<file path="config.mk">
export PLATFORM = ihp-sg13g2
export DESIGN_NAME = jtag_host
export DESIGN_NICKNAME = d
export VERILOG_FILES = /design/src/rtl/jtag_host.sv
export SDC_FILE = /design/constraint.sdc
export NUM_CORES = 1
export LEC_CHECK = 0
export ABC_AREA = 1
export BUFFER_PORTS_ARGS = -buffer_cell sg13g2_buf_2
export CAP_MARGIN = 20
export CELL_PAD_IN_SITES_DETAIL_PLACEMENT = 1
export CELL_PAD_IN_SITES_GLOBAL_PLACEMENT = 2
export CORE_ASPECT_RATIO = 2
export CORE_MARGIN = 17
export CORE_UTILIZATION = 40
export CTS_BUF_LIST = sg13g2_buf_2 sg13g2_buf_4 sg13g2_buf_8
export DETAILED_ROUTE_END_ITERATION = 6
export GPL_TIMING_DRIVEN = 1
export PLACE_DENSITY = 0.83
export SYNTH_ARGS = -nofsm -noshare
export SYNTH_HDL_FRONTEND = slang
export SYNTH_SLANG_ARGS = --single-unit
export TNS_END_PERCENT = 50
</file>
<file path="constraint.sdc">
create_clock -name tclk -period 1.95 [get_ports tclk]
set_input_delay 0.2925 -clock tclk [delete_from_list [all_inputs] [get_ports tclk]]
set_output_delay 0.2925 -clock tclk [all_outputs]
set_load 0.02 [all_outputs]
</file>
<file path="src/rtl/jtag_host.sv">
// rtl/jtag_host.sv - JTAG 1149.1 host: command-driven TMS/TDI sequencer with TDO capture
// Walks one TAP through reset, IR/DR scans and run-idle while shadowing whether it sits in TLR or RTI.
module jtag_host #(
  parameter int DATA_W = 32,
  parameter int LEN_W  = 6
) (
  input  logic              tclk,
  input  logic              trst,
  input  logic              cmd_valid,
  output logic              cmd_ready,
  input  logic [1:0]        cmd_op,
  input  logic [LEN_W-1:0]  cmd_len,
  input  logic [DATA_W-1:0] cmd_data,
  output logic              rsp_valid,
  input  logic              rsp_ready,
  output logic [DATA_W-1:0] rsp_data,
  output logic              busy,
  output logic              tap_tms,
  output logic              tap_tdi,
  input  logic              tap_tdo
);

  localparam int               IDX_W    = (DATA_W > 1) ? $clog2(DATA_W) : 1;
  localparam logic [LEN_W-1:0] LEN_ONE  = LEN_W'(1);
  localparam logic [LEN_W-1:0] LEN_MAX  = LEN_W'(DATA_W);
  localparam logic [LEN_W-1:0] RST_LAST = LEN_W'(5);
  localparam logic [1:0]       OP_RESET = 2'd0;
  localparam logic [1:0]       OP_IR    = 2'd1;
  localparam logic [1:0]       OP_IDLE  = 2'd3;

  typedef enum logic [2:0] {
    H_IDLE,
    H_RESET,
    H_PRE,
    H_LEAD,
    H_SHIFT,
    H_TAIL,
    H_RUN
  } h_state_t;

  h_state_t          r_state, w_state_nxt;
  logic [LEN_W-1:0]  r_cnt, w_cnt_nxt;
  logic [1:0]        r_op, w_op_nxt;
  logic [LEN_W-1:0]  r_len, w_len_nxt;
  logic [DATA_W-1:0] r_data, w_data_nxt;
  logic              r_rti, w_rti_nxt;
  logic [DATA_W-1:0] r_cap;
  logic              r_rsp_valid;
  logic [DATA_W-1:0] r_rsp_data;
  logic              r_tms, r_tdi;
  logic              w_accept, w_done;
  logic              w_tms_nxt, w_tdi_nxt;
  logic [LEN_W-1:0]  w_len_clamp, w_lead_last;

  assign cmd_ready = (r_state == H_IDLE) && !r_rsp_valid;
  assign w_accept  = cmd_valid && cmd_ready;
  assign busy      = (r_state != H_IDLE);
  assign rsp_valid = r_rsp_valid;
  assign rsp_data  = r_rsp_data;
  assign tap_tms   = r_tms;
  assign tap_tdi   = r_tdi;

  assign w_len_clamp = (cmd_len == '0)     ? LEN_ONE :
                       (cmd_len > LEN_MAX) ? LEN_MAX : cmd_len;
  // IR path needs the extra Select-IR step, hence one more lead cycle.
  assign w_lead_last = (r_op == OP_IR) ? LEN_W'(3) : LEN_W'(2);

  always_comb begin
    w_state_nxt = r_state;
    w_cnt_nxt   = r_cnt;
    w_op_nxt    = r_op;
    w_len_nxt   = r_len;
    w_data_nxt  = r_data;
    w_rti_nxt   = r_rti;
    w_done      = 1'b0;
    case (r_state)
      H_IDLE: begin
        if (w_accept) begin
          w_op_nxt   = cmd_op;
          w_len_nxt  = w_len_clamp;
          w_data_nxt = cmd_data;
          w_cnt_nxt  = '0;
          if (cmd_op == OP_RESET)
            w_state_nxt = H_RESET;
          else if (!r_rti)
            w_state_nxt = H_PRE;
          else
            w_state_nxt = (cmd_op == OP_IDLE) ? H_RUN : H_LEAD;
        end
      end
      H_RESET: begin
        if (r_cnt == RST_LAST) begin
          w_state_nxt = H_IDLE;
          w_rti_nxt   = 1'b1;
        end else begin
          w_cnt_nxt = r_cnt + LEN_ONE;
        end
      end
      H_PRE: begin
        w_state_nxt = (r_op == OP_IDLE) ? H_RUN : H_LEAD;
        w_cnt_nxt   = '0;
        w_rti_nxt   = 1'b1;
      end
      H_LEAD: begin
        if (r_cnt == w_lead_last) begin
          w_state_nxt = H_SHIFT;
          w_cnt_nxt   = '0;
        end else begin
          w_cnt_nxt = r_cnt + LEN_ONE;
        end
      end
      H_SHIFT: begin
        if (r_cnt == r_len - LEN_ONE) begin
          w_state_nxt = H_TAIL;
          w_cnt_nxt   = '0;
        end else begin
          w_cnt_nxt = r_cnt + LEN_ONE;
        end
      end
      H_TAIL: begin
        if (r_cnt == LEN_ONE) begin
          w_state_nxt = H_IDLE;
          w_rti_nxt   = 1'b1;
          w_done      = 1'b1;
        end else begin
          w_cnt_nxt = r_cnt + LEN_ONE;
        end
      end
      H_RUN: begin
        if (r_cnt == r_len - LEN_ONE) begin
          w_state_nxt = H_IDLE;
          w_rti_nxt   = 1'b1;
        end else begin
          w_cnt_nxt = r_cnt + LEN_ONE;
        end
      end
      default: w_state_nxt = H_IDLE;
    endcase
  end

  // Pins are decoded from the next state so they change together with the FSM, one cycle ahead of the TAP edge.
  always_comb begin
    w_tms_nxt = 1'b0;
    w_tdi_nxt = 1'b0;
    case (w_state_nxt)
      H_IDLE:  w_tms_nxt = !w_rti_nxt;
      H_RESET: w_tms_nxt = (w_cnt_nxt != RST_LAST);
      H_LEAD:  w_tms_nxt = (w_op_nxt == OP_IR) ? (w_cnt_nxt < LEN_W'(2)) : (w_cnt_nxt == '0);
      H_SHIFT: begin
        w_tms_nxt = (w_cnt_nxt == w_len_nxt - LEN_ONE);
        w_tdi_nxt = w_data_nxt[w_cnt_nxt[IDX_W-1:0]];
      end
      H_TAIL:  w_tms_nxt = (w_cnt_nxt == '0);
      default: ;
    endcase
  end

  always_ff @(posedge tclk or negedge trst) begin
    if (!trst) begin
      r_state     <= H_IDLE;
      r_cnt       <= '0;
      r_op        <= OP_RESET;
      r_len       <= LEN_ONE;
      r_data      <= '0;
      r_rti       <= 1'b0;
      r_cap       <= '0;
      r_rsp_valid <= 1'b0;
      r_rsp_data  <= '0;
      r_tms       <= 1'b1;
      r_tdi       <= 1'b0;
    end else begin
      r_state <= w_state_nxt;
      r_cnt   <= w_cnt_nxt;
      r_op    <= w_op_nxt;
      r_len   <= w_len_nxt;
      r_data  <= w_data_nxt;
      r_rti   <= w_rti_nxt;
      r_tms   <= w_tms_nxt;
      r_tdi   <= w_tdi_nxt;
      // The TAP shifts on the same edge that ends our shift cycle, so TDO here is bit r_cnt.
      if (w_accept)
        r_cap <= '0;
      else if (r_state == H_SHIFT)
        r_cap[r_cnt[IDX_W-1:0]] <= tap_tdo;
      if (w_done) begin
        r_rsp_valid <= 1'b1;
        r_rsp_data  <= r_cap;
      end else if (r_rsp_valid && rsp_ready) begin
        r_rsp_valid <= 1'b0;
      end
    end
  end

endmodule

</file>
==> impl_metrics.toml, run 1 <==
[sta]
rsz0062_at_grt = "yes"
final_hold_viol_count = 0
timing.final.ws_setup_ns = -0.118
setup_viol = 2
clock.fmax_mhz = 484
slew_headroom_pct = 81.4
maxSlewViolCount = 0
fin_crit_ns = 2.07
finalHoldWorstSlack_ns = 0.136
worst_slew_pin_slew_ns = 0.468
finalCritPeriodShare_pct = 106
fanout_violations = 1
clock_skew_ns = 0.0102
final.setup.tns_ns = -0.207

[pwr]
leakage_nw = 785
vdd_ir_drop_max_mv = 9.91
power_density_mw_per_mm2 = 803
p_total_mw = 10.8

[floorplan]
nWellTaps = 0
fp.dieW_um = 149
initial_core_util_pct = 40.7
io_pins = 82
die_h_um = 264
core_area_mm2 = 0.0260
num_rows = 60
die-area_mm2 = 0.0394

[global_routing]
grt_busiest_layer = "Metal2"
antenna_found_initial = 0
grt_use_metal3_pct = 11.1
grt.metal2_usage_pct = 25.8
gr-usage-metal4_pct = 0.398
grt_pass1_wl_mm = 39.0
grt_max_degree = 17
grt_use_total_pct = 8.94
gr-total-overflow = 0
grt_pass1_vias = 5394

[placed_design]
place_congestion = 0.525
hpwlAfterDp_mm = 19.5
dp_cells = 785
dp_slack_ns = -0.103
io_buffer_count = 81

[final_layout]
final_cell_mix = "119 x buf_1, 115 x dfrbpq_1, 92 x buf_2"
syn2layout_area_growth_pct = 26.7
diodes = 0
final_common_cell = "buf_1"
finalNonFillerCells = 869
fill_cells = 1789
drive_gt1_share_pct = 22.7
nNetsFinal = 905

[synthesis]
synth_flop_cell = "dfrbpq_1"
ys_warn_count = 1
synth_area_mm2 = 0.0106
synth_top_area_share_pct = 54.1
ys_seq_area_share_pct = 54.1
avgSynthCellArea_um2 = 17.1
synthDistinctLibCells = 33
synth_top_area_cell = "dfrbpq_1"
syn-num-nets = 666
synthCells = 621
yosys_register_bits = 117
synth.area.top_cells = "dfrbpq_1 54%, mux2_1 8.0%, nand2_1 6.0%"

[cts]
insertion_delay_ns = 0.30
cts_tree = "done"
root_buffer = "buf_8"
cts.sinks = 117
cts_inserted_buffers = 49
postCtsHoldBufs = 0
clock_path_buffers = 3
htree_levels = 5
path_clk_slew_ns = 0.02

[worst_setup_path]
critical_path_class = "reg2reg"
start_kind = "flop"
cp_slowest_cell = "dfrbpq_2"
critPathMaxFanout = 7
worstPathCellList = "inv_4 -> nor3_2 -> nand3_1 -> nand2b_2 -> nand2_2 -> nor2_2 -> buf_2 -> nand4_1 -> nand2_2 -> buf_2 -> a21oi_2 -> nand2_2 -> buf_1 -> buf_1 -> buf_2 -> nand3_1 -> nand3_1 -> nand3_1 -> nand2_2 -> nor2b_2"
worstPathRequired_ns = 2.14
cpPeakStageDelay_ns = 0.23
worst_setup_path_end_kind = "flop"
cp.arrival_ns = 2.25

[routing]
routed_wl_mm = 25.5
wl_per_cell_um = 29.3
drc = 0
drt_iter0_markers = 342
drtPass1Iterations = 5
viasPerCell = 6.05
dr_total_vias = 5257
antenna_left = 0

[run_status]
status = "finished, violations left"
violations = "max-fanout violations, negative setup slack"

[hold_path]
holdCritPathClass = "in2reg"

[flow_run]
maxCapViolCount = 0
[cells by family after synthesis]
group,after synthesis,share of synthesized area [%]
simple gates,258,21.0
compound gates,94,8.25
xor+xnor,16,2.19
mux,47,8.05
buf+inv,89,6.47
flops,117,54.1
[stage by stage]
stage / util [%] / area (um^2)
floorplan: - / 10600
global placement: 45.6 / 11900
detailed placement: 45.6 / 11900
CTS: 51.4 / 13400
global route: 51.6 / 13400
finish: 51.6 / 13400
[cell usage after synthesis, drive strengths merged (15+ instances only)]
cell type	number
o21ai	64
nand2b	27
dfrbpq	117
a21oi	22
nand2	96
nor2	30
buf	29
nor3	24
mux2	47
nand3	59
inv	60
xnor2	15
[timing repair]
action                                  4_1_cts  5_1_grt
resized for setup                            27       11
pin swaps                                    18       12
endpoints found under the setup margin        2        3
setup buffers                                22        3
[metal layers]
layer,vias to the layer above,part of all wire [%],routed length (um)
Metal3,171,35,8930
Metal1,2673,-,-
Metal4,2,5.8,1480
Metal2,2411,59,15100
Metal5,-,0.035,9
[worst paths after layout]
kind / from / cells after the start / end / slack, ns
max in group asynchronous: trst / 4 / rsp_data[23] / 1.12
worst max register to register: r_len[0] / 20 / tap_tdi / -0.12
worst max-delay path: r_len[0] / 20 / tap_tdi / -0.12
worst min register to register: r_cap[20] / 2 / r_cap[20] / 0.30
worst min-delay path: rsp_ready / 2 / rsp_valid / 0.14
min in group asynchronous: trst / 2 / r_data[13] / 0.41
[sequential cells by signal, indices dropped and copies added, names as in the netlist]
| name | count |
|---|---|
| r_cnt | 6 |
| rsp_valid | 1 |
| rsp_data | 32 |
| r_cap | 32 |
| r_data | 32 |
| r_len | 6 |
| tap_tms | 1 |
| r_state | 3 |
| r_op | 2 |
| r_rti | 1 |
| tap_tdi | 1 |
[worst max-delay path, delay by kind of cell (launching register included)]
kind,cells,cell delay [ns]
AOI/OAI and AO/OA,1,0.07
buffers and inverters,6,0.48
DFF,1,0.23
and+or+nand+nor,13,1.17
[power by group]
group / switching [mW] / total [mW] / internal (mW)
registers: 0.200 / 4.35 / 4.15
clock network: 0.886 / 2.74 / 1.85
logic: 2.13 / 3.70 / 1.57
[final cells by class]
cell class	instances	area [um^2]	share of cell area, %
Sequential cell	117	5740	42.7
Multi-Input combinational cell	415	4290	32.0
Timing Repair Buffer	217	1840	13.7
Clock buffer	49	1160	8.61
Inverter	60	345	2.57
Clock inverter	11	59.9	0.446
Power figures use the tool's default switching activity.
==> run 2: changes to the inputs <==
--- a/config.mk
+++ b/config.mk
@@ -17,6 +17,7 @@
 export DETAILED_ROUTE_END_ITERATION = 6
 export GPL_TIMING_DRIVEN = 1
 export PLACE_DENSITY = 0.83
+export SETUP_SLACK_MARGIN = 0.3
 export SYNTH_ARGS = -nofsm -noshare
 export SYNTH_HDL_FRONTEND = slang
 export SYNTH_SLANG_ARGS = --single-unit
==> run 2 against run 1 <==
  * The run still ends with max-fanout violations, negative setup slack unresolved
  * Critical path depth fell by 3
  * Fmax is 0.54% lower
  * Global-route usage down 0.22 points
  * Clock skew fell by 0.0060 ns
  * Setup slack worse by 0.011 ns
  * Largest power group unchanged
  * Highest routed layer is now Metal4
==> impl_metrics.toml, run 2 (synthesis gave the netlist of run 1 again) <==
[run_status]
status = "finished, violations left"
violations = "max-fanout violations, negative setup slack"

[sta]
fin_crit_ns = 2.08
fanout_violations = 1
finalCritPeriodShare_pct = 107
clock_skew_ns = 0.00428
worst_slew_pin_slew_ns = 0.334
maxSlewViolCount = 0
clock.fmax_mhz = 481
rsz0062_at_grt = "yes"
final_hold_viol_count = 0
setup_viol = 3
slew_headroom_pct = 86.7
timing.final.ws_setup_ns = -0.129

[cts]
postCtsHoldBufs = 0
root_buffer = "buf_8"
cts_inserted_buffers = 49
clock_path_buffers = 3
htree_levels = 5
cts_tree = "done"
cts.sinks = 117
path_clk_slew_ns = 0.02
insertion_delay_ns = 0.30

[floorplan]
core_area_mm2 = 0.0260
die_h_um = 264
fp.dieW_um = 149
initial_core_util_pct = 40.7
io_pins = 82
nWellTaps = 0
num_rows = 60
die-area_mm2 = 0.0394

[worst_setup_path]
rr_startpoint = "r_len[0]"
reg2reg_depth = 17
critPathMaxFanout = 5
cp.arrival_ns = 2.26
critical_path_class = "reg2reg"
cpPeakStageDelay_ns = 0.21
worst_setup_path_end_kind = "flop"
rrSetupSlack_ns = -0.13
cp_slowest_cell = "dfrbpq_2"
start_kind = "flop"
worstPathRequired_ns = 2.13
worstPathCellList = "inv_4 -> nor3_2 -> nand3_1 -> nand2_1 -> nand2_2 -> nand2_2 -> nand4_1 -> buf_2 -> nand2_1 -> inv_2 -> buf_1 -> o21ai_1 -> buf_2 -> xnor2_1 -> nand3_1 -> nor3_2 -> nor3_1"
rr_endpoint = "tap_tms"

[final_layout]
diodes = 0
final_cell_mix = "115 x dfrbpq_1, 100 x buf_2, 92 x buf_1"
drive_gt1_share_pct = 23.3
syn2layout_area_growth_pct = 24.9
fill_cells = 1766
finalNonFillerCells = 848
nNetsFinal = 884
final_common_cell = "dfrbpq_1"

[hold_path]
hold_depth = 2
holdCritPathClass = "in2reg"
hold_end = "rsp_valid"
min_from = "rsp_ready"

[global_routing]
antenna_found_initial = 0
grt_pass1_vias = 5335
grt_use_total_pct = 8.73
grt_pass1_wl_mm = 38.2
grt_max_degree = 17
gr-total-overflow = 0

[placed_design]
place_congestion = 0.512
dp_slack_ns = -0.139
hpwlAfterDp_mm = 19.3
io_buffer_count = 81
dp_cells = 765

[flow_run]
maxCapViolCount = 0

[routing]
routed_wl_mm = 24.9
drtPass1Iterations = 5
wl_per_cell_um = 29.3
antenna_left = 0
viasPerCell = 6.13
drt_iter0_markers = 297
dr_total_vias = 5197
drc = 0

[pwr]
vdd_ir_drop_max_mv = 8.42
leakage_nw = 804
power_density_mw_per_mm2 = 795
==> run 2: worst max-delay path by stage <==
stage              start      end  slack (ns)  cells past startpoint
6_report        r_len[0]  tap_tms       -0.13                     17
5_1_grt         r_len[0]  tap_tms       -0.31                     24
4_1_cts         r_len[1]  tap_tdi       -0.03                     21
3_5_place_dp    r_len[1]  tap_tms       -0.14                     15
3_3_place_gp   cmd_valid  tap_tms       -0.07                     14
2_1_floorplan   r_cnt[1]  tap_tdi        0.20                     20
==> run 2: area by class of cell <==
cell class | count | area [um^2] | share of cell area, %
flip-flops and latches | 117 | 5740 | 43.3
multi-input cells | 415 | 4270 | 32.3
repair buffers | 196 | 1670 | 12.6
clock buffers | 49 | 1160 | 8.73
inverters | 60 | 345 | 2.60
clock inverters | 11 | 59.9 | 0.452
==> run 2: critical path, delay by kind of cell, from the launching register on <==
family	cells	cell delay (ns)
AND/OR/NAND/NOR	10	1.03
AO/OA/AOI/OAI	1	0.18
buffers and inverters	5	0.44
flip-flops	1	0.21
XOR/XNOR	1	0.10
==> run 2: report_power, final <==
group          internal [mW]  switching (mW)  total [mW]
logic                   1.46            2.00        3.46
registers               4.15           0.207        4.35
clock network           1.85           0.863        2.71
==> run 2: metrics by stage <==
stage	hold slack [ns]	setup TNS [ns]	utilization, %	instance area, um^2	power [mW]
6_report	0.147	-0.192	50.9	13200	10.5
5_1_grt	0.137	-0.698	50.9	13200	11.1
4_1_cts	0.142	-0.0505	50.3	13100	10.4
3_5_place_dp	0.290	-0.238	45.1	11700	7.59
3_3_place_gp	0.282	-0.113	45.1	11700	7.46
2_1_floorplan	0.272	0	-	10600	6.58
==> run 2: routing by layer <==
| metal | up-vias | GRT usage [%] | wire, um |
|---|---|---|---|
| Metal1 | 2620 | - | - |
| Metal2 | 2423 | 25.3 | 15000 |
| Metal3 | 154 | 10.7 | 8710 |
| Metal4 | 0 | 0.432 | 1120 |
| Metal5 | - | 0 | 0 |
==> run 2: timing repair <==
action | 4_1_cts | 5_1_grt
endpoints found under the setup margin | 18 | 50
pin swaps | 3 | 19
setup buffers | 14 | 9
resized for setup | 8 | 23
==> run 3: changes to the inputs <==
--- a/config.mk
+++ b/config.mk
@@ -16,7 +16,7 @@
 export CTS_BUF_LIST = sg13g2_buf_2 sg13g2_buf_4 sg13g2_buf_8
 export DETAILED_ROUTE_END_ITERATION = 6
 export GPL_TIMING_DRIVEN = 1
-export PLACE_DENSITY = 0.83
+export PLACE_DENSITY = 0.92
 export SETUP_SLACK_MARGIN = 0.3
 export SYNTH_ARGS = -nofsm -noshare
 export SYNTH_HDL_FRONTEND = slang
==> run 3 against run 2 <==
  * The run still ends with max-fanout violations, negative setup slack unresolved
  * Die area is the same
  * First-iteration DRC count is 23% higher
  * Setup slack got worse by 0.020 ns
  * Non-clock buffer count increased by 12
  * Critical path depth increased by 2
  * Power grew 2.3%
  * Highest routed layer is now Metal5
==> impl_metrics.toml, run 3 (synthesis gave the netlist of run 1 again) <==
[sta]
slew_headroom_pct = 85.1
fanout_violations = 1
finalHoldWorstSlack_ns = 0.132
worst_slew_pin_slew_ns = 0.373
fin_crit_ns = 2.10
clock_skew_ns = 0.00580
finalCritPeriodShare_pct = 108
clock.fmax_mhz = 476
timing.final.ws_setup_ns = -0.150
setup_viol = 2
final_hold_viol_count = 0
rsz0062_at_grt = "yes"
maxSlewViolCount = 0

[routing]
drt_iter0_markers = 364
drtPass1Iterations = 4
wl_per_cell_um = 30.0
viasPerCell = 6.29
routed_wl_mm = 25.8
drc = 0
antenna_left = 0
dr_total_vias = 5407

[worst_setup_path]
worst_setup_path_end_kind = "flop"
worstPathRequired_ns = 2.13
crit_top_cell = "nand3_1"
worstPathCellList = "inv_4 -> nor3_2 -> nand3_1 -> buf_2 -> nand2_2 -> nand2_2 -> nand2_2 -> nand3_1 -> o21ai_1 -> nand3_1 -> nand2_1 -> nand2b_2 -> buf_1 -> nor2_2 -> a21oi_1 -> nand3_1 -> nand3_1 -> nand2_2 -> nor2b_2"
cp-startpoint = "r_len[0]"
cp.arrival_ns = 2.28
start_kind = "flop"
cp_slowest_cell = "dfrbpq_2"
critPathMaxFanout = 5
rr_startpoint = "r_len[0]"
critical_path_class = "reg2reg"
rrSetupSlack_ns = -0.15
cpPeakStageDelay_ns = 0.20
reg2reg_depth = 19

[floorplan]
fp.dieW_um = 149
core_area_mm2 = 0.0260
nWellTaps = 0
io_pins = 82
initial_core_util_pct = 40.7
num_rows = 60
die-area_mm2 = 0.0394
die_h_um = 264

[global_routing]
grt_pass1_wl_mm = 39.6
grt_use_metal3_pct = 11.3
grt_use_total_pct = 9.04
grt_max_degree = 17
grt.metal2_usage_pct = 25.6
antenna_found_initial = 0
grt_busiest_layer = "Metal2"
gr-total-overflow = 0
grt_pass1_vias = 5451
gr-usage-metal4_pct = 0.887

[cts]
htree_levels = 5
path_clk_slew_ns = 0.03
clock_path_buffers = 3
cts_inserted_buffers = 49
insertion_delay_ns = 0.30
cts_tree = "done"
root_buffer = "buf_8"
cts.sinks = 117

[pwr]
vdd_ir_drop_max_mv = 13.1
p_total_mw = 10.8
power_density_mw_per_mm2 = 804
leakage_nw = 786

[placed_design]
io_buffer_count = 81
hpwlAfterDp_mm = 19.4
place_congestion = 0.555

[hold_path]
min_from = "rsp_ready"
holdCritPathClass = "in2reg"
hold_depth = 2

[run_status]
status = "finished, violations left"
violations = "max-fanout violations, negative setup slack"

[final_layout]
final_common_cell = "dfrbpq_1"
syn2layout_area_growth_pct = 26.4
drive_gt1_share_pct = 25.2
final_cell_mix = "115 x dfrbpq_1, 101 x buf_2, 101 x buf_1"
nNetsFinal = 896
diodes = 0

[flow_run]
maxCapViolCount = 0
[run 3: layout make-up]
class | count | area (um^2)
Fill cell | 1756 | 12600
Sequential cell | 117 | 5740
Multi-Input combinational cell | 415 | 4330
Timing Repair Buffer | 208 | 1760
Clock buffer | 49 | 1160
Inverter | 60 | 350
Clock inverter | 11 | 59.9
[run 3: per-stage QoR]
step,setup TNS (ns),setup WS [ns],utilization (%),cell area [um^2],std cells
floorplan,0,0.201,-,10600,621
detailed placement,-0.248,-0.130,45.1,11700,768
global placement,-0.0515,-0.0515,45.1,11700,768
finish,-0.269,-0.150,51.5,13400,860
CTS,0,0.0275,51.0,13300,857
global route,-0.686,-0.284,51.5,13400,860
[run 3: final timing paths]
kind | to
max | tap_tdi
min | rsp_valid
max reg2reg | tap_tdi
min reg2reg | r_cap[27]
max in group asynchronous | r_len[4]
min in group asynchronous | r_cap[22]
[run 3: what timing repair did]
item | CTS | global route
pin swaps | 16 | 14
endpoints found under the setup margin | 17 | 33
gates resized for setup | 25 | 24
setup buffers | 29 | 3
hold buffers | 0 | 0
[run 3: critical path, delay by kind of cell, from the launching register on]
family                 cells  cell delay [ns]
DFF                        1             0.20
buffers and inverters      3             0.28
AOI/OAI and AO/OA          2             0.21
and+or+nand+nor           14             1.29
[run 3: layer usage]
metal	part of all wire, %	routed length, um	up-vias
Metal5	0.078	20	-
Metal2	57	14800	2541
Metal3	36	9240	224
Metal1	-	-	2638
Metal4	6.8	1750	4
[run 3: where the power goes]
part           internal, mW  switching, mW
Sequential             4.15          0.208
Clock                  1.85          0.877
Combinational          1.52           2.16
Total                  7.52           3.24
